This design was run with modified .lib files in place of the original ASAP7 PDK's. Gate delays, capacitances and power were changed (see the excerpt below), so these are not the results of the original ASAP7. The PDK's .lef, .gds and wire RC files are unchanged.

==> src/rtl/ram_8bit_pkg.sv <==
// ram_8bit_pkg
// Shared defaults and word/address types for the 64 x 8 scratch RAM.
//   DATA_W : word width in bits
//   ADDR_W : address width in bits
//   DEPTH  : number of words (2**ADDR_W by default)
package ram_8bit_pkg;

    localparam int DATA_W = 8;
    localparam int ADDR_W = 6;
    localparam int DEPTH  = 2 ** ADDR_W;

    typedef logic [DATA_W-1:0] word_t;
    typedef logic [ADDR_W-1:0] addr_t;

endpackage

==> src/rtl/ram_8bit_if.sv <==
// ram_8bit_if
// Bundle between a RAM user and the bare storage array: one write port
// (wr_data/wr_addr/wr_en) and one combinational read port (rd_addr/rd_data).
//   master : drives the write port and the read address, receives rd_data
//   slave  : the storage side
interface ram_8bit_if #(
    parameter int DATA_W = ram_8bit_pkg::DATA_W,
    parameter int ADDR_W = ram_8bit_pkg::ADDR_W
);
    import ram_8bit_pkg::*;

    logic [DATA_W-1:0] wr_data;
    logic [ADDR_W-1:0] wr_addr;
    logic              wr_en;
    logic [ADDR_W-1:0] rd_addr;
    logic [DATA_W-1:0] rd_data;

    modport master (
        output wr_data,
        output wr_addr,
        output wr_en,
        output rd_addr,
        input  rd_data
    );

    modport slave (
        input  wr_data,
        input  wr_addr,
        input  wr_en,
        input  rd_addr,
        output rd_data
    );

endinterface

==> src/rtl/ram_8bit_array.sv <==
// ram_8bit_array
// Bare storage: DEPTH words of DATA_W bits, synchronous write, combinational
// read. No reset on the array so it maps onto block or distributed RAM.
//   clk  : rising-edge clock
//   port : ram_8bit_if slave (write port + read port)
module ram_8bit_array #(
    parameter int DATA_W = ram_8bit_pkg::DATA_W,
    parameter int ADDR_W = ram_8bit_pkg::ADDR_W,
    parameter int DEPTH  = ram_8bit_pkg::DEPTH
) (
    input logic          clk,
    ram_8bit_if.slave    port
);
    import ram_8bit_pkg::*;

    logic [DATA_W-1:0] mem [0:DEPTH-1];

    always_ff @(posedge clk) begin
        if (port.wr_en) begin
            mem[port.wr_addr] <= port.wr_data;
        end
    end

    assign port.rd_data = mem[port.rd_addr];

endmodule

==> src/rtl/ram_8bit_core.sv <==
// ram_8bit_core
// Single-port 64 x 8 RAM with a registered read address. q shows the word at
// the address captured on the previous rising edge; a write is visible on q
// right after its capturing edge when addr is held.
//   data  : write data
//   addr  : read/write address
//   we    : write enable, active-high
//   clk   : rising-edge clock
//   q     : read data (0 until the first edge after reset release)
//   rst_n : asynchronous active-low reset (clears addr_reg/rd_valid only)
module ram_8bit_core #(
    parameter int DATA_W = ram_8bit_pkg::DATA_W,
    parameter int ADDR_W = ram_8bit_pkg::ADDR_W,
    parameter int DEPTH  = ram_8bit_pkg::DEPTH
) (
    input  logic [DATA_W-1:0] data,
    input  logic [ADDR_W-1:0] addr,
    input  logic              we,
    input  logic              clk,
    output logic [DATA_W-1:0] q,
    input  logic              rst_n
);
    import ram_8bit_pkg::*;

    // One extra bit so DEPTH == 2**ADDR_W is representable in the compare.
    localparam logic [ADDR_W:0] DEPTH_L = (ADDR_W + 1)'(DEPTH);

    logic [ADDR_W-1:0] addr_reg;
    logic              rd_valid;
    logic              wr_in_range;
    logic              rd_in_range;

    ram_8bit_if #(.DATA_W(DATA_W), .ADDR_W(ADDR_W)) arr_bus ();

    assign wr_in_range = ({1'b0, addr} < DEPTH_L);
    assign rd_in_range = ({1'b0, addr_reg} < DEPTH_L);

    always_ff @(posedge clk or negedge rst_n) begin
        if (!rst_n) begin
            addr_reg <= '0;
            rd_valid <= 1'b0;
        end else begin
            addr_reg <= addr;
            rd_valid <= 1'b1;
        end
    end

    // The array has no reset, so a write is blocked while rst_n is low to
    // keep a reset that lands mid-write from corrupting memory.
    assign arr_bus.wr_data = data;
    assign arr_bus.wr_addr = addr;
    assign arr_bus.wr_en   = we & rst_n & wr_in_range;
    assign arr_bus.rd_addr = addr_reg;

    ram_8bit_array #(
        .DATA_W (DATA_W),
        .ADDR_W (ADDR_W),
        .DEPTH  (DEPTH)
    ) u_array (
        .clk  (clk),
        .port (arr_bus.slave)
    );

    assign q = (rd_valid && rd_in_range) ? arr_bus.rd_data : '0;

endmodule

==> config.mk <==
export PLATFORM = asap7
export DESIGN_NAME = ram_8bit_core
export DESIGN_NICKNAME = d
export VERILOG_FILES = /design/src/rtl/ram_8bit_pkg.sv /design/src/rtl/ram_8bit_if.sv /design/src/rtl/ram_8bit_array.sv /design/src/rtl/ram_8bit_core.sv
export SDC_FILE = /design/constraint.sdc
export NUM_CORES = 1
export LEC_CHECK = 0
export BC_NLDM_LIB_FILES = /design/modified/asap7sc7p5t_AO_RVT_FF_nldm_211120.lib /design/modified/asap7sc7p5t_INVBUF_RVT_FF_nldm_220122.lib /design/modified/asap7sc7p5t_OA_RVT_FF_nldm_211120.lib /design/modified/asap7sc7p5t_SIMPLE_RVT_FF_nldm_211120.lib /design/modified/asap7sc7p5t_SEQ_RVT_FF_nldm_220123.lib
export BUFFER_PORTS_ARGS = -buffer_cell BUFx2_ASAP7_75t_R
export CELL_PAD_IN_SITES_DETAIL_PLACEMENT = 1
export CELL_PAD_IN_SITES_GLOBAL_PLACEMENT = 1
export CORE_MARGIN = 1
export CORE_UTILIZATION = 51
export CORNER = BC
export CTS_CLUSTER_DIAMETER = 15
export CTS_CLUSTER_SIZE = 30
export DETAILED_ROUTE_END_ITERATION = 10
export PLACE_DENSITY_LB_ADDON = 0.08
export SETUP_SLACK_MARGIN = 40.0
export SLEW_MARGIN = 20
export SYNTH_ARGS = -nofsm -noshare
export SYNTH_HDL_FRONTEND = slang
export SYNTH_SLANG_ARGS = --single-unit
==> constraint.sdc <==
# times in ps, capacitances in fF
create_clock -name clk -period 250 [get_ports clk]
set_input_delay 62.5 -clock clk [delete_from_list [all_inputs] [get_ports clk]]
set_output_delay 62.5 -clock clk [all_outputs]
set_load 0.5 [all_outputs]
==> asap7_excerpts/config.mk <==
# Excerpt of asap7/config.mk
# A value set with ?= is a default, which the design's own settings replace.
export DONT_USE_CELLS          = *x1p*_ASAP7* *xp*_ASAP7*
export DONT_USE_CELLS          += SDF* ICG*
export IO_PLACER_H             ?= M4
export IO_PLACER_V             ?= M5
export MIN_ROUTING_LAYER       ?= M2
export MIN_CLK_ROUTING_LAYER   ?= M4
export MAX_ROUTING_LAYER       ?= M7
==> asap7_excerpts/tech.lef <==
# Excerpt of asap7/lef/asap7_tech_1x_201209.lef
LAYER M2
  TYPE ROUTING ;
  DIRECTION HORIZONTAL ;
  WIDTH 0.018 ;
  PITCH 0.045 0.036 ;
END M2
LAYER M3
  TYPE ROUTING ;
  DIRECTION VERTICAL ;
  PITCH 0.036 ;
  WIDTH 0.018 ;
END M3
LAYER M4
  TYPE ROUTING ;
  DIRECTION HORIZONTAL ;
  PITCH 0.048 ;
  WIDTH 0.024 ;
END M4
LAYER M5
  TYPE ROUTING ;
  DIRECTION VERTICAL ;
  PITCH 0.048 ;
  WIDTH 0.024 ;
END M5
LAYER M6
  TYPE ROUTING ;
  DIRECTION HORIZONTAL ;
  PITCH 0.064 ;
  WIDTH 0.032 ;
END M6
LAYER M7
  TYPE ROUTING ;
  DIRECTION VERTICAL ;
  PITCH 0.064 ;
  WIDTH 0.032 ;
  TYPE ROUTING ;
  DIRECTION VERTICAL ;
END M7
# Excerpt of asap7/lef/asap7sc7p5t_28_R_1x_220121a.lef
SITE asap7sc7p5t
  CLASS CORE ;
  SIZE 0.054 BY 0.270 ;
END asap7sc7p5t
==> asap7_excerpts/setRC.tcl <==
# Excerpt of asap7/setRC.tcl
# kohm/um and fF/um, for estimates until the routed wires are extracted.
set_layer_rc -layer M2 -resistance 4.62311E-02 -capacitance 1.84542E-01
set_layer_rc -layer M3 -resistance 3.63251E-02 -capacitance 1.53955E-01
set_layer_rc -layer M4 -resistance 2.03083E-02 -capacitance 1.89434E-01
set_layer_rc -layer M5 -resistance 1.93005E-02 -capacitance 1.71593E-01
set_layer_rc -layer M6 -resistance 1.18619E-02 -capacitance 1.76146E-01
set_layer_rc -layer M7 -resistance 1.25311E-02 -capacitance 1.47030E-01
set_wire_rc -signal -resistance 3.23151E-02 -capacitance 1.73323E-01
set_wire_rc -clock -resistance 5.13971E-02 -capacitance 1.44549E-01
==> asap7_excerpts/modified/cells.lib <==
/* modified .lib (not the original values) */
/* Excerpt of the modified library that the flow read. It holds, for a selection of cell families,
   the type with the most total area after synthesis of the first run. Some cells of the worst setup
   path after layout of the first run are included. Some of that path's arcs have their delay table,
   with only the index points near the path's slews and loads. Of an arc's conditions, only those
   that set its delay on the path are kept. The other tables are samples, cut to their first index
   points. All files have the units and conditions of the first. Everything else is left out. */
/* /design/modified/asap7sc7p5t_AO_RVT_FF_nldm_211120.lib (modified) */
library (asap7sc7p5t_AO_RVT_FF_nldm_211120) {
  delay_model : table_lookup;
  capacitive_load_unit (1,ff);
  leakage_power_unit : "1pW";
  time_unit : "1ps";
  voltage_unit : "1V";
  nom_voltage : 0.77;
  lu_table_template (delay_template_7x7_x1) {
    variable_1 : input_net_transition;
    variable_2 : total_output_net_capacitance;
  }
  power_lut_template (power_template_7x7_x1) {
    variable_1 : input_transition_time;
    variable_2 : total_output_net_capacitance;
  }
  cell (AO21x1_ASAP7_75t_R) {
    area : 0.08748;
    leakage_power () {
      value : 72.1733;
    }
    pin (Y) {
      direction : output;
      function : "(A1 * A2) + (B)";
      max_capacitance : 46.08;
      internal_power () {
        related_pin : "B";
        when : "(!A1 * !A2)";
        rise_power (power_template_7x7_x1) {
          index_1 ("5, 10, 20");
          index_2 ("0.72, 1.44, 2.88");
          values ( \
            "0.231687, 0.242587, 0.252039", \
            "0.220563, 0.229531, 0.239315", \
            "0.214049, 0.222179, 0.232511" \
          );
        }
      }
    }
    pin (A1) {
      direction : input;
      capacitance : 0.520807;
      rise_capacitance : 0.520807;
      fall_capacitance : 0.513741;
    }
    pin (A2) {
      direction : input;
      capacitance : 0.532705;
      rise_capacitance : 0.532705;
      fall_capacitance : 0.532561;
    }
    pin (B) {
      direction : input;
      capacitance : 0.532949;
      rise_capacitance : 0.526527;
      fall_capacitance : 0.532949;
    }
  }
  cell (AO22x2_ASAP7_75t_R) {
    area : 0.1458;
    pin (Y) {
      direction : output;
      function : "(A1 * A2) + (B1 * B2)";
      max_capacitance : 92.16;
      timing () {
        related_pin : "B2";
        timing_sense : positive_unate;
        timing_type : combinational;
        when : "(!A1 * A2 * B1)";
        cell_fall (delay_template_7x7_x1) {
          index_1 ("5, 10, 20");
          index_2 ("1.44, 2.88, 5.76");
          values ( \
            "11.0941, 12.6237, 15.1451", \
            "11.9991, 13.4306, 15.966", \
            "13.7817, 15.3013, 17.7417" \
          );
        }
      }
    }
    pin (A1) {
      direction : input;
      capacitance : 0.481071;
      rise_capacitance : 0.481071;
      fall_capacitance : 0.480771;
    }
    pin (A2) {
      direction : input;
      capacitance : 0.522852;
      rise_capacitance : 0.516605;
      fall_capacitance : 0.522852;
    }
    pin (B1) {
      direction : input;
      capacitance : 0.51188;
      rise_capacitance : 0.51188;
      fall_capacitance : 0.505543;
    }
    pin (B2) {
      direction : input;
      capacitance : 0.544963;
      rise_capacitance : 0.544963;
      fall_capacitance : 0.544933;
    }
  }
}
/* /design/modified/asap7sc7p5t_INVBUF_RVT_FF_nldm_220122.lib (modified) */
library (asap7sc7p5t_INVBUF_RVT_FF_nldm_211120) {
  lu_table_template (delay_template_7x7_x1) {
    variable_1 : input_net_transition;
    variable_2 : total_output_net_capacitance;
  }
  cell (BUFx2_ASAP7_75t_R) {
    area : 0.0729;
    leakage_power () {
      value : 49.5778;
    }
    pin (Y) {
      direction : output;
      function : "A";
      max_capacitance : 92.16;
    }
    pin (A) {
      direction : input;
      capacitance : 0.571272;
      rise_capacitance : 0.571272;
      fall_capacitance : 0.570939;
    }
  }
  cell (BUFx6f_ASAP7_75t_R) {
    area : 0.1458;
    pin (Y) {
      direction : output;
      function : "A";
      max_capacitance : 184.32;
      timing () {
        related_pin : "A";
        timing_sense : positive_unate;
        timing_type : combinational;
        cell_fall (delay_template_7x7_x1) {
          index_1 ("20, 40");
          index_2 ("5.76, 11.52");
          values ( \
            "17.3613, 19.9632", \
            "21.6864, 24.409" \
          );
        }
      }
    }
    pin (A) {
      direction : input;
      capacitance : 1.31983;
      rise_capacitance : 1.31983;
      fall_capacitance : 1.31632;
    }
  }
  cell (INVx1_ASAP7_75t_R) {
    area : 0.04374;
    leakage_power () {
      value : 21.2005;
    }
    pin (Y) {
      direction : output;
      function : "!A";
      max_capacitance : 46.08;
      timing () {
        related_pin : "A";
        timing_sense : negative_unate;
        timing_type : combinational;
        cell_rise (delay_template_7x7_x1) {
          index_1 ("5, 10, 20");
          index_2 ("0.72, 1.44, 2.88");
          values ( \
            "4.73622, 6.5371, 10.0635", \
            "6.08402, 8.07062, 11.5811", \
            "7.99143, 10.6302, 14.7884" \
          );
        }
      }
    }
    pin (A) {
      direction : input;
      capacitance : 0.587996;
      rise_capacitance : 0.587963;
      fall_capacitance : 0.587996;
    }
  }
}
/* /design/modified/asap7sc7p5t_OA_RVT_FF_nldm_211120.lib (modified) */
library (asap7sc7p5t_OA_RVT_FF_nldm_211120) {
  lu_table_template (delay_template_7x7_x1) {
    variable_1 : input_net_transition;
    variable_2 : total_output_net_capacitance;
  }
  cell (OA211x2_ASAP7_75t_R) {
    area : 0.11664;
    leakage_power () {
      value : 95.5869;
    }
    pin (Y) {
      direction : output;
      function : "(A1 * B * C) + (A2 * B * C)";
      max_capacitance : 92.16;
      timing () {
        related_pin : "A2";
        timing_sense : positive_unate;
        timing_type : combinational;
        cell_fall (delay_template_7x7_x1) {
          index_1 ("40, 80");
          index_2 ("1.44, 2.88, 5.76");
          values ( \
            "22.9009, 24.8631, 28.076", \
            "28.8768, 30.9593, 34.3323" \
          );
        }
      }
    }
    pin (A1) {
      direction : input;
      capacitance : 0.416698;
      rise_capacitance : 0.413212;
      fall_capacitance : 0.416698;
    }
    pin (A2) {
      direction : input;
      capacitance : 0.439223;
      rise_capacitance : 0.438952;
      fall_capacitance : 0.439223;
    }
    pin (B) {
      direction : input;
      capacitance : 0.336503;
      rise_capacitance : 0.336503;
      fall_capacitance : 0.331324;
    }
    pin (C) {
      direction : input;
      capacitance : 0.344391;
      rise_capacitance : 0.344391;
      fall_capacitance : 0.338139;
    }
  }
}
/* /design/modified/asap7sc7p5t_SIMPLE_RVT_FF_nldm_211120.lib (modified) */
library (asap7sc7p5t_SIMPLE_RVT_FF_nldm_250407) {
  lu_table_template (delay_template_7x7) {
    variable_1 : input_net_transition;
    variable_2 : total_output_net_capacitance;
  }
  power_lut_template (power_template_7x7) {
    variable_1 : input_transition_time;
    variable_2 : total_output_net_capacitance;
  }
  cell (AND3x1_ASAP7_75t_R) {
    area : 0.08748;
    cell_leakage_power : 36.7549;
    leakage_power () {
      value : 36.7549;
    }
    pin (Y) {
      direction : output;
      function : "(A * B * C)";
      max_capacitance : 46.08;
      timing () {
        related_pin : "A";
        timing_sense : positive_unate;
        timing_type : combinational;
        cell_rise (delay_template_7x7) {
          index_1 ("5, 10, 20");
          index_2 ("0.72, 1.44, 2.88");
          values ( \
            "9.94133, 11.557, 14.316", \
            "10.7339, 12.3406, 15.0953", \
            "12.3049, 13.9201, 16.6834" \
          );
        }
      }
    }
    pin (A) {
      direction : input;
      capacitance : 0.463859;
      rise_capacitance : 0.46322;
      fall_capacitance : 0.463859;
    }
    pin (B) {
      direction : input;
      capacitance : 0.434837;
      rise_capacitance : 0.434837;
      fall_capacitance : 0.426906;
    }
    pin (C) {
      direction : input;
      capacitance : 0.458246;
      rise_capacitance : 0.458246;
      fall_capacitance : 0.449769;
    }
  }
  cell (NAND2x1_ASAP7_75t_R) {
    area : 0.08748;
    cell_leakage_power : 60.6089;
    leakage_power () {
      value : 60.6089;
    }
    pin (Y) {
      direction : output;
      function : "(!A) + (!B)";
      max_capacitance : 46.08;
      timing () {
        related_pin : "A";
        timing_sense : negative_unate;
        timing_type : combinational;
        cell_rise (delay_template_7x7) {
          index_1 ("5, 10");
          index_2 ("0.72, 1.44");
          values ( \
            "5.04071, 6.34218", \
            "6.10609, 7.41533" \
          );
        }
      }
    }
    pin (A) {
      direction : input;
      capacitance : 1.01424;
      rise_capacitance : 1.01424;
      fall_capacitance : 0.982591;
    }
    pin (B) {
      direction : input;
      capacitance : 1.01572;
      rise_capacitance : 1.0142;
      fall_capacitance : 1.01572;
    }
  }
  cell (NOR2x1_ASAP7_75t_R) {
    area : 0.08748;
    cell_leakage_power : 28.4412;
    leakage_power () {
      value : 28.4412;
    }
    pin (Y) {
      direction : output;
      function : "(!A * !B)";
      max_capacitance : 46.08;
      timing () {
        related_pin : "A";
        timing_sense : negative_unate;
        timing_type : combinational;
        cell_rise (delay_template_7x7) {
          index_1 ("5, 10");
          index_2 ("0.72, 1.44, 2.88");
          values ( \
            "6.93307, 8.86336, 12.6387", \
            "8.1784, 10.1703, 13.9646" \
          );
        }
      }
      internal_power () {
        related_pin : "B";
        rise_power (power_template_7x7) {
          index_1 ("5, 10, 20");
          index_2 ("0.72, 1.44");
          values ( \
            "0.681849, 0.697607", \
            "0.66433, 0.677397", \
            "0.661234, 0.667864" \
          );
        }
      }
    }
    pin (A) {
      direction : input;
      capacitance : 0.904235;
      rise_capacitance : 0.873783;
      fall_capacitance : 0.904235;
    }
    pin (B) {
      direction : input;
      capacitance : 0.916478;
      rise_capacitance : 0.916478;
      fall_capacitance : 0.914851;
    }
  }
  cell (OR4x1_ASAP7_75t_R) {
    area : 0.10206;
    cell_leakage_power : 36.8767;
    leakage_power () {
      value : 36.8767;
    }
    pin (Y) {
      direction : output;
      function : "(A) + (B) + (C) + (D)";
      max_capacitance : 46.08;
      timing () {
        related_pin : "A";
        timing_sense : positive_unate;
        timing_type : combinational;
        cell_fall (delay_template_7x7) {
          index_1 ("5, 10, 20");
          index_2 ("1.44, 2.88, 5.76, 11.52");
          values ( \
            "15.4821, 18.4489, 23.4383, 32.332", \
            "16.1456, 19.1058, 24.0949, 32.9917", \
            "17.8407, 20.7979, 25.7911, 34.6879" \
          );
        }
      }
    }
    pin (A) {
      direction : input;
      capacitance : 0.512405;
      rise_capacitance : 0.512405;
      fall_capacitance : 0.511196;
    }
    pin (B) {
      direction : input;
      capacitance : 0.478643;
      rise_capacitance : 0.469672;
      fall_capacitance : 0.478643;
    }
    pin (C) {
      direction : input;
      capacitance : 0.477621;
      rise_capacitance : 0.467739;
      fall_capacitance : 0.477621;
    }
    pin (D) {
      direction : input;
      capacitance : 0.491746;
      rise_capacitance : 0.481003;
      fall_capacitance : 0.491746;
    }
  }
  cell (TIEHIx1_ASAP7_75t_R) {
    area : 0.04374;
    cell_leakage_power : 0.492962;
    leakage_power () {
      value : 0.492962;
    }
    pin (H) {
      direction : output;
      function : "1";
    }
  }
}
/* /design/modified/asap7sc7p5t_SEQ_RVT_FF_nldm_220123.lib (modified) */
library (asap7sc7p5t_SEQ_RVT_FF_nldm_220123) {
  lu_table_template (delay_template_7x7) {
    variable_1 : input_net_transition;
    variable_2 : total_output_net_capacitance;
  }
  power_lut_template (passive_power_template_7x1) {
    variable_1 : input_transition_time;
  }
  cell (DFFASRHQNx1_ASAP7_75t_R) {
    area : 0.37908;
    pin (QN) {
      direction : output;
      function : "IQN";
      max_capacitance : 46.08;
      timing () {
        related_pin : "CLK";
        timing_sense : non_unate;
        timing_type : rising_edge;
        cell_fall (delay_template_7x7) {
          index_1 ("10, 20, 40");
          index_2 ("1.44, 2.88, 5.76");
          values ( \
            "26.0263, 29.9426, 35.9134", \
            "27.7598, 31.6814, 37.6526", \
            "30.3308, 34.2468, 40.2227" \
          );
        }
      }
    }
    pin (CLK) {
      direction : input;
      capacitance : 0.377364;
      rise_capacitance : 0.377364;
      fall_capacitance : 0.377219;
    }
    pin (D) {
      direction : input;
      capacitance : 0.467572;
      rise_capacitance : 0.467572;
      fall_capacitance : 0.465383;
    }
    pin (RESETN) {
      direction : input;
      capacitance : 0.602182;
      rise_capacitance : 0.602182;
      fall_capacitance : 0.600227;
    }
    pin (SETN) {
      direction : input;
      capacitance : 0.873345;
      rise_capacitance : 0.871582;
      fall_capacitance : 0.873345;
    }
    ff (IQN,IQNN) {
      clear : "!SETN";
      clocked_on : "CLK";
      next_state : "!D";
      preset : "!RESETN";
    }
  }
  cell (DFFHQNx1_ASAP7_75t_R) {
    area : 0.2916;
    leakage_power () {
      value : 149.191;
    }
    pin (QN) {
      direction : output;
      function : "IQN";
      max_capacitance : 46.08;
    }
    pin (CLK) {
      direction : input;
      capacitance : 0.391508;
      rise_capacitance : 0.388087;
      fall_capacitance : 0.391508;
      internal_power () {
        when : "(!D * !QN)";
        fall_power (passive_power_template_7x1) {
          index_1 ("5, 10, 20");
          values ( \
            "0.94162, 0.934019, 0.927255" \
          );
        }
      }
    }
    pin (D) {
      direction : input;
      capacitance : 0.466012;
      rise_capacitance : 0.466012;
      fall_capacitance : 0.464442;
    }
    ff (IQN,IQNN) {
      clocked_on : "CLK";
      next_state : "!D";
    }
  }
}
(results with the modified .lib)
Yosys cells after proc, flatten, opt, wreduce, memory -nomap -nowiden

Memory sizes are Yosys's and may differ from the RTL's.
Index checks and enable logic that the tools add are counted.

Muxes and demuxes: 3
Bitwise operators: 1

Operators with widths:

| operator          | count |
|---|---|
| 8-bit two-way mux | 1 |
| 1-bit two-way mux | 2 |
| 1-bit bitwise AND | 1 |

Bits in registers: 7
Memory bits (writable): 512
Input port bits: 17
Memories: 1

Memories:

| name        | words | bits a word | rd ports | clocked after Yosys merged registers in | wr ports | RTL line             | source |
|---|---|---|---|---|---|---|---|
| u_array.mem | 64    | 8           | 1        | 0                                       | 1        | ram_8bit_array.sv:16 | `logic [DATA_W-1:0] mem [0:DEPTH-1];` |

Longest topological paths before layout

Gate-level depths: netlist of the first run.

Depth after elaboration: 3
Gate-level depth with buffers: 9
Gate-level depth less buffers: 6

Cells and area by module

A second synthesis of the first run with hierarchy kept.

Cells, all modules: 2777
Area, all modules: 349.468 µm²

Modules (own cells, without submodules):

| module         | times used | cells each | area an instance (µm²) |
|---|---|---|---|
| ram_8bit_array | 1          | 2753       | 345.167 |
| ram_8bit_core  | 1          | 24         | 4.301 |

Worst setup path before layout of the first run

No wires, ideal clock.

Path type: register -> output
From: register addr_reg[0]
To: output q[5]
Arrival time: 141.5 ps
Path slack: 46.0 ps
Stages on the path, launching flop included: 9
Cell sequence: DFFASRHQNx1 -> BUFx12f -> INVx5 -> BUFx6f -> BUFx2 -> NAND2x1 -> AO33x2 -> OR5x1 -> AO22x2

Word-level cells in the longest chain between the ends: 2

RTL lines:

| what                   | RTL line            | source |
|---|---|---|
| start, declared        | ram_8bit_core.sv:28 | `logic [ADDR_W-1:0] addr_reg;` |
| start signal, assigned | ram_8bit_core.sv:43 | `addr_reg <= addr;` |
| memory read 64 x 8 bit | --                  |  |
| 8-bit two-way mux      | ram_8bit_core.sv:64 | `assign q = (rd_valid && rd_in_range) ? arr_bus.rd_data : '0;` |
| end, declared          | ram_8bit_core.sv:20 | `output logic [DATA_W-1:0] q,` |

Every way passes these cells.

Final worst setup path of the first run

From: register addr_reg[0]
To: output q[4]

Same word-level chain as after synthesis.

The excerpt's cells in the synthesized netlist of the first run

Cells by type:

| cell type        | count | area of all instances (µm²) |
|---|---|---|
| DFFHQNx1         | 512   | 149.299 |
| AO21x1           | 472   | 41.291 |
| NOR2x1           | 379   | 33.155 |
| NAND2x1          | 378   | 33.067 |
| OA211x2          | 165   | 19.246 |
| BUFx2            | 187   | 13.632 |
| INVx1            | 178   | 7.786 |
| AND3x1           | 63    | 5.511 |
| OR4x1            | 52    | 5.307 |
| DFFASRHQNx1      | 7     | 2.654 |
| BUFx6f           | 9     | 1.312 |
| AO22x2           | 7     | 1.021 |
| TIEHIx1          | 1     | 0.044 |
| other types (22) | 325   | 35.998 |
| all cells        | 2735  | 349.322 |

Cell delays on the worst setup path of the routed design of the first run

Loads are pin plus wire capacitance. Wire resistance can move a delay away from a plain table lookup.

Path type: register -> output
Launch clock arrival: 67.2 ps

Arcs:

| cell type   | pins    | edge in and out | input wire delay (ps) | slew at the input (ps) | load capacitance (fF) | cell delay (ps) |
|---|---|---|---|---|---|---|
| DFFASRHQNx1 | CLK->QN | rise->fall      | 0.0                   | 14.2                   | 3.84                  | 32.5 |
| BUFx6f      | A->Y    | fall->fall      | 0.3                   | 20.3                   | 9.38                  | 18.5 |
| BUFx10      | A->Y    | fall->fall      | 0.9                   | 12.5                   | 30.96                 | 18.1 |
| OA211x2     | A2->Y   | fall->fall      | 19.9                  | 65.0                   | 1.75                  | 27.0 |
| OR4x1       | A->Y    | fall->fall      | 0.4                   | 8.8                    | 3.14                  | 18.9 |
| OA221x2     | A2->Y   | fall->fall      | 1.4                   | 15.4                   | 1.42                  | 20.9 |
| AO22x2      | B2->Y   | fall->fall      | 0.2                   | 7.6                    | 2.05                  | 12.0 |
| BUFx2       | A->Y    | fall->fall      | 0.7                   | 7.1                    | 0.77                  | 12.5 |

Arrival time: 251.3 ps
Data required time: 187.5 ps
Path slack: -63.8 ps

(results with the modified .lib)
==> results of run 1 <==
[cell usage in the layout, fill, tap and decap left out, drive strengths merged, types with 16 or more instances in the layout]
cell and n:
DFFHQN 512, OR3 17, OR4 52, AO33 28
INV 180, NAND2 378, OA211 165, NOR2 393
AO21 472, OA21 98, AND2 52, BUF 165
AND3 63, AND4 16
[kinds of logic after synthesis]
family | after synthesis | share of synthesized area (%)
AO/OA/AOI/OAI | 803 | 22.9
buffers and inverters | 416 | 7.94
flip-flops | 519 | 43.5
other | 1 | 0.0125
AND/OR/NAND/NOR | 996 | 25.7
[cell type report]
class / instances / share of cell area [%]
tap: 241 / 1.94
clock buffer: 23 / 1.78
tie: 8 / 0.0968
multi-input combinational: 1799 / 47.0
timing repair buffer: 142 / 4.74
clock inverter: 2 / 0.202
inverter: 180 / 2.21
sequential: 519 / 42.0
[layer usage]
layer | wire, µm | vias up | GRT usage [%] | share of wire [%]
M1 | - | 9000 | - | -
M2 | 3600 | 13700 | 31.2 | 41
M3 | 4410 | 1094 | 27.1 | 51
M4 | 592 | 93 | 1.66 | 6.8
M5 | 119 | 4 | 1.25 | 1.4
M6 | 1 | 0 | 0 | 0.011
M7 | 0 | - | 0 | 0
[final timing paths]
check | cells past startpoint | slack (ps) | end
max | 7 | -64 | q[4]
min | 1 | 5 | addr_reg[3]$_DFF_PN0_
max reg2reg | 3 | 199 | u_array.mem[9][3]$_DFFE_PP_
min reg2reg | 1 | 22 | u_array.mem[59][7]$_DFFE_PP_
max in group asynchronous | 2 | 225 | addr_reg[0]$_DFF_PN0_
min in group asynchronous | 2 | 11 | rd_valid$_DFF_PN0_
[what timing repair did]
item / in CTS / in global routing
setup endpoints to repair: 8 / 8
hold endpoints to repair: 4 / 0
resized for setup: 39 / 23
pin swaps: 1 / 3
gates cloned: 2 / 6
setup buffers: 8 / 3
hold buffers: 4 / 0
[power groups by stage]
| stage | combinational [mW] | clock (mW) | sequential, mW |
|---|---|---|---|
| after CTS | 1.66 | 2.21 | 5.13 |
| after global routing | 1.74 | 2.29 | 5.14 |
| final | 1.68 | 2.20 | 5.12 |
| after floorplan | 1.48 | 0 | 5.22 |
| after detailed placement | 1.62 | 0 | 5.26 |
| after global placement | 1.60 | 0 | 5.25 |
[through the flow]
step,TNS (ps),util [%],std cells
floorplan,0,-,2742
global placement,0,51.5,2866
detailed placement,0,51.5,2866
CTS,-441,53.0,2905
global route,-505,53.4,2914
finish,-457,53.4,2914
[worst max-delay path, stage by stage (launching register included)]
cell	delay [ps]
DFFASRHQNx1	33
BUFx6f	18
BUFx10	18
OA211x2	27
OR4x1	19
OA221x2	21
AO22x2	12
BUFx2	13
==> impl_metrics.ini, run 1 <==
[worst_setup_path]
cp.arrival_ps = 251
path_class = register to primary output
path_max_fanout = 32
required_ps = 188
r2r-start = u_array.mem[9][3]$_DFFE_PP_
crit_path_start = addr_reg[0]$_DFF_PN0_
cp-end-kind = primary output
start_kind = register

[clocking]
clkSlewWorstSetupHoldPaths_ps = 15
clock_path_buffers = 3
cts_tree = done
htreeDepth = 1
clockRootBuffer = BUFx8
insertion_delay_ps = 71
cts.sinks = 519
cts_made_buffers = 21

[outcome]
status = complete, but fails checks
violations = negative setup slack

[drt]
drt_pre_antenna_iters = 4
drc = 0
viasPerCell = 8.21
wirelength_um = 8730
wl_per_cell_um = 2.99
antenna_left = 0
num_vias = 23900
drtIter0Drc = 570

[power]
intPower_mw = 7.34
p_seq_share_pct = 56.9
ir_drop_mv = 11.7
switchingPower_mw = 1.67
p_leak_nw = 185
switching_share_pct = 18.5
p_total_mw = 9.01
p_clk_share_pct = 24.4
powerDensity_nw_per_um2 = 24900
power_frac_comb_pct = 18.7

[floorplanning]
dieArea_um2 = 794
start_util_pct = 51.6
io-pin-count = 25
die_w_um = 28.2
row_count = 96
die_h_um = 28.2
core_um2 = 677

[timing]
fin_crit_sh_pct = 126
min_period_ps = 314
slew_headroom_pct = 59.6
finalSetupViolations = 8
final-max-slew-violation-count = 0
worst_pin_slew_ps = 129
hold_violations = 0
rsz0062_at_grt = true
fin_skew_ps = 0
hold_slack_ps = 5.36
max_freq_mhz = 3190
fin_ws_ps = -63.8

[synth]
synth.largest_area_cell = DFFHQNx1
synthCells = 2735
synth_common_cells = 512 x DFFHQNx1, 472 x AO21x1, 379 x NOR2x1
yosysUniqueCellTypes = 35
synth_warnings = 1
synth_seq_area_share_pct = 43.5
syn_area_um2 = 349
synth_most_common_cell = DFFHQNx1
synth_top_area_share_pct = 42.7
synth_top_cells_by_area = DFFHQNx1 43%, AO21x1 12%, NOR2x1 9.5%
syn_area_per_cell_um2 = 0.128
ys_seq_elements = 519
synthFlopType = DFFHQNx1
synthArstFlopShare_pct = 1.35

[hold_path]
hold_start = addr[3]
hold_path.class = primary input to register

[global_route]
grt_pass1_vias = 21500
grt_use_total_pct = 12.7
grt_start_max_net_pins = 44
gr-total-overflow = 0
grt_pass1_wl_um = 12700

[cells_and_area]
drive_above_1_share_pct = 20.4
fill_cells = 4507
num_antenna_cells = 0
largest_reg_flops = 512
final_nets = 2688
syn2layout_area_growth_pct = 3.46
regArea_um2 = 152
multiInputGateArea_um2 = 170
final_area_um2 = 361

[job]
drv_cap = 0

[placement]
dp_slack_ps = 7.32
portBuffers = 24
gp_congestion = 0.612
place_hpwl_um = 5920
place_area_um2 = 349
Note: power is estimated with default switching activity, not from simulation.
==> inputs of run 2 (changes only) <==
--- a/config.mk
+++ b/config.mk
@@ -15,7 +15,7 @@
 export CTS_CLUSTER_DIAMETER = 15
 export CTS_CLUSTER_SIZE = 30
 export DETAILED_ROUTE_END_ITERATION = 10
-export PLACE_DENSITY_LB_ADDON = 0.08
+export PLACE_DENSITY_LB_ADDON = 0.3
 export SETUP_SLACK_MARGIN = 40.0
 export SLEW_MARGIN = 20
 export SYNTH_ARGS = -nofsm -noshare
(results with the modified .lib)
==> run 2 against run 1 <==
Against the previous run:
- the flow still finishes with violations (negative setup slack)
- non-clock buffer count increased by 1
- maximum frequency increased by 1.8%
- total power increased by 0.13%
- register-to-register slack about the same
- global-route usage decreased by 0.14 points
- cell area increased by 0.56%
- critical path type unchanged
==> impl_metrics.ini, run 2 (synthesis results as in run 1) <==
[global_route]
grt_use_total_pct = 12.5
gr-total-overflow = 0
grt_start_max_net_pins = 60
grt_pass1_wl_um = 12700
grt_pass1_vias = 21800

[drt]
wirelength_um = 8750
highest_layer = M6
wl_per_cell_um = 3.00
drc = 0
drt_pre_antenna_iters = 6
num_vias = 24200
antenna_left = 0
wl_m3_um = 4350
drtIter0Drc = 495
viasPerCell = 8.30
wl_m4_um = 864
wirelength_m2_um = 3360

[worst_setup_path]
cp.arrival_ps = 246
cp-end-kind = primary output
crit_chain = BUFx3 -> BUFx12f -> BUFx12f -> BUFx10 -> NAND2x1 -> AO33x2 -> OR4x1 -> AND4x1 -> AO22x2 -> BUFx2
slowest_stage = DFFASRHQNx1
endpoint = q[1]
ff2ff_setup_slack_ps = 199
start_kind = register
required_ps = 188
slowest_delay_ps = 30
path_class = register to primary output
ff2ff_path_depth = 3
timing.rr.end = u_array.mem[42][4]$_DFFE_PP_
path_max_fanout = 8
crit_path_start = addr_reg[0]$_DFF_PN0_
crit_top_cell = BUFx12f
r2r-start = u_array.mem[42][4]$_DFFE_PP_

[cells_and_area]
largest_reg_flops = 512
final_nets = 2689
drive_above_1_share_pct = 20.5
layout_common_cells = 512 x DFFHQNx1, 472 x AO21x1, 379 x NOR2x1
layout_commonest_cell = DFFHQNx1
fill_cells = 4501
final_core_util_pct = 53.7
num_antenna_cells = 0
syn2layout_area_growth_pct = 4.05

[floorplanning]
dieArea_um2 = 794
io-pin-count = 25
row_count = 96
core_um2 = 677
die_w_um = 28.2
start_util_pct = 51.6
die_h_um = 28.2

[timing]
finalSetupViolations = 8
final-max-slew-violation-count = 0
max_freq_mhz = 3250
slew_headroom_pct = 66.9
hold_violations = 0
fin_crit_sh_pct = 123
hold_slack_ps = 5.87
worst_pin_slew_ps = 106
fin_ws_ps = -58.1
fin_skew_ps = 0
rsz0062_at_grt = true
min_period_ps = 308

[power]
ir_drop_mv = 10.4
powerDensity_nw_per_um2 = 24800
p_leak_nw = 187

[clocking]
cts.sinks = 519
clkSlewWorstSetupHoldPaths_ps = 17
cts_tree = done
insertion_delay_ps = 68
clockRootBuffer = BUFx8
cts_made_buffers = 21
clock_path_buffers = 3
htreeDepth = 1

[placement]
portBuffers = 24
place_hpwl_um = 5680
gp_congestion = 0.589

[hold_path]
hold_path.class = primary input to register
hold_start = addr[3]

[outcome]
status = complete, but fails checks
violations = negative setup slack

[job]
drv_cap = 0
-- run 2: worst min path at each step --
| stage | cells past startpoint | end | slack, ps |
|---|---|---|---|
| 6_report | 1 | addr_reg[3]$_DFF_PN0_ | 6 |
| 5_1_grt | 1 | addr_reg[3]$_DFF_PN0_ | 2 |
| 4_1_cts | 1 | addr_reg[2]$_DFF_PN0_ | 2 |
| 3_5_place_dp | 1 | u_array.mem[59][7]$_DFFE_PP_ | 21 |
| 3_3_place_gp | 1 | u_array.mem[59][7]$_DFFE_PP_ | 21 |
| 2_1_floorplan | 1 | u_array.mem[59][7]$_DFFE_PP_ | 20 |
-- run 2: worst max-delay path, delay by kind of cell (launching register included) --
| family | cells | cell delay, ps |
|---|---|---|
| flip-flops | 1 | 30 |
| AND/OR/NAND/NOR | 3 | 38 |
| AO/OA/AOI/OAI | 2 | 29 |
| buffers and inverters | 5 | 72 |
-- run 2: layout make-up --
| cell class | count | area, µm² | area share [%] |
|---|---|---|---|
| Timing Repair Buffer | 143 | 19.5 | 5.36 |
| Tap cell | 241 | 7.03 | 1.93 |
| Clock inverter | 1 | 0.408 | 0.112 |
| Tie cell | 8 | 0.350 | 0.0963 |
| Sequential cell | 519 | 152 | 41.8 |
| Inverter | 180 | 7.99 | 2.20 |
| Multi-Input combinational cell | 1799 | 170 | 46.7 |
| Clock buffer | 23 | 6.44 | 1.77 |
-- run 2: through the flow --
stage | total power, mW | TNS [ps] | cells | area [µm²] | setup slack, ps
floorplan | 6.70 | 0 | 2742 | 350 | 46.0
global placement | 6.84 | 0 | 2851 | 348 | 10.9
detailed placement | 6.86 | 0 | 2851 | 348 | 9.39
CTS | 8.96 | -414 | 2883 | 358 | -52.8
global route | 9.17 | -497 | 2914 | 363 | -63.2
finish | 9.02 | -451 | 2914 | 363 | -58.1
-- run 2: what timing repair did --
| action | 4_1_cts | 5_1_grt |
|---|---|---|
| setup buffers | 6 | 16 |
| hold endpoints to repair | 0 | 1 |
| pin swaps | 1 | 22 |
| hold buffers | 0 | 1 |
| resized for setup | 32 | 54 |
| cloned | 2 | 14 |
| setup endpoints to repair | 8 | 8 |
-- run 2: layer usage --
layer | up-vias | GRT usage (%)
M5 | 2 | 1.75
M3 | 1340 | 26.7
M7 | - | 0
M4 | 105 | 1.85
M1 | 9001 | -
M6 | 0 | 0
M2 | 13700 | 30.4
-- run 2: power breakdown --
part	leakage [nW]	internal [mW]	switching, mW
clock network	3.81	1.32	0.861
registers	70.8	4.85	0.276
logic	112	1.19	0.527
total	187	7.35	1.66
==> inputs of run 3 (changes only) <==
--- a/config.mk
+++ b/config.mk
@@ -15,6 +15,7 @@
 export CTS_CLUSTER_DIAMETER = 15
 export CTS_CLUSTER_SIZE = 30
 export DETAILED_ROUTE_END_ITERATION = 10
+export GPL_TIMING_DRIVEN = 0
 export PLACE_DENSITY_LB_ADDON = 0.3
 export SETUP_SLACK_MARGIN = 40.0
 export SLEW_MARGIN = 20
(results with the modified .lib)
==> run 3 against run 2 <==
Against the previous run:
- the run still ends with negative setup slack unresolved
- sequential power barely moved
- non-clock buffer count rose by 125
- sequential share of layout area fell by 0.75 points
- hold slack got worse by 2.1 ps
- clock skew did not move
- clock power barely moved
- utilization rose by 0.98 points
- register-to-register slack got worse by 4 ps
- flip-flop and latch count did not move
- first-iteration DRC count rose by 44%
==> impl_metrics.ini, run 3 (synthesis results as in run 1) <==
[outcome]
status = complete, but fails checks
violations = negative setup slack

[placement]
post-place-cells = 2999
gp_congestion = 0.683
place_hpwl_um = 8540
dp_slack_ps = -14.3
place_area_um2 = 358
portBuffers = 16

[worst_setup_path]
crit_path_start = addr_reg[0]$_DFF_PN0_
cp-end-kind = primary output
cp.arrival_ps = 253
required_ps = 188
timing.rr.end = u_array.mem[55][5]$_DFFE_PP_
ff2ff_setup_slack_ps = 195
start_kind = register
ff2ff_path_depth = 2
r2r-start = u_array.mem[55][5]$_DFFE_PP_
path_max_fanout = 10
path_class = register to primary output

[clocking]
clockRootBuffer = BUFx8
insertion_delay_ps = 69
htreeDepth = 1
cts.sinks = 519
clkSlewWorstSetupHoldPaths_ps = 16
cts_tree = done
clock_path_buffers = 3
cts_made_buffers = 21

[global_route]
grt_start_max_net_pins = 32
grt_pass1_vias = 23700
grt_use_total_pct = 17.5
grt_pass1_wl_um = 16300
gr-total-overflow = 0

[drt]
wirelength_um = 12000
drtIter0Drc = 714
num_vias = 27200
drt_pre_antenna_iters = 5
viasPerCell = 8.94
antenna_left = 0
drc = 0
wl_per_cell_um = 3.95

[timing]
min_period_ps = 315
fin_skew_ps = 0
setup_tns_ps = -504
rsz0062_at_grt = true
max_freq_mhz = 3170
hold_slack_ps = 3.74
final-max-slew-violation-count = 0
hold_violations = 0
fin_crit_sh_pct = 126
finalSetupViolations = 8
fin_ws_ps = -65.1
slew_headroom_pct = 81.0
worst_pin_slew_ps = 60.8

[hold_path]
holdPathEnd = addr_reg[5]$_DFF_PN0_
hold_path.class = primary input to register
hold_depth = 1
hold_start = addr[5]

[floorplanning]
die_w_um = 28.2
io-pin-count = 25
dieArea_um2 = 794
row_count = 96
start_util_pct = 51.6
core_um2 = 677
die_h_um = 28.2

[cells_and_area]
final_area_um2 = 370
layout_commonest_cell = DFFHQNx1
final_cells = 3039
final_core_util_pct = 54.6
fill_cells = 4671
multiInputGateArea_um2 = 170
largest_reg_flops = 512
num_antenna_cells = 0
layout_common_cells = 512 x DFFHQNx1, 472 x AO21x1, 378 x NAND2x1, 378 x NOR2x1, 177 x INVx1
final_nets = 2814
drive_above_1_share_pct = 24.1
syn2layout_area_growth_pct = 5.96
regArea_um2 = 152

[power]
powerDensity_nw_per_um2 = 24700
p_total_mw = 9.13
p_leak_nw = 189
ir_drop_mv = 10.8

[job]
drv_cap = 0
run 3: cell types whose count changed in the layout (fill, tap and decap cells not counted), sizes merged:
cell	delta
BUF	+125
run 3: power by group:
group / internal (mW) / switching, mW / total (mW)
sequential: 4.84 / 0.282 / 5.13
clock: 1.32 / 0.878 / 2.20
combinational: 1.19 / 0.619 / 1.81
run 3: worst max-delay path, cell delays in order (launching register included):
cell,delay (ps)
DFFASRHQNx1,30
BUFx12f,17
BUFx6f,21
BUFx4f,20
OA211x2,18
OR4x1,21
OA221x2,21
AO22x2,12
BUFx2,12
run 3: final cells by class:
type	instances	area share [%]
sequential	519	41.1
tap	241	1.90
clock buffer	23	1.74
buffer	236	6.33
tie	8	0.0945
multi-input combinational	1799	45.8
inverter	180	2.16
timing repair buffer	32	0.772
clock inverter	1	0.110
run 3: worst max-delay path by stage:
stage	to	slack, ps	depth (start not counted)
2_1_floorplan	q[5]	46	8
3_3_place_gp	q[4]	-14	9
3_5_place_dp	q[4]	-14	9
4_1_cts	q[7]	-60	11
5_1_grt	q[4]	-67	8
6_report	q[4]	-65	8
run 3: repair_timing:
item	in CTS	in global routing
endpoints found under the hold margin	7	1
setup buffers	4	4
resized for setup	99	19
hold buffers	1	1
pin swaps	4	5
endpoints found under the setup margin	8	8
cloned	4	2
run 3: layer usage:
metal | track usage [%] | wire length [µm]
M7 | 0 | 0
M6 | 0 | 19
M5 | 4.71 | 512
M4 | 6.56 | 1820
M3 | 35.7 | 5700
M2 | 38.4 | 3960
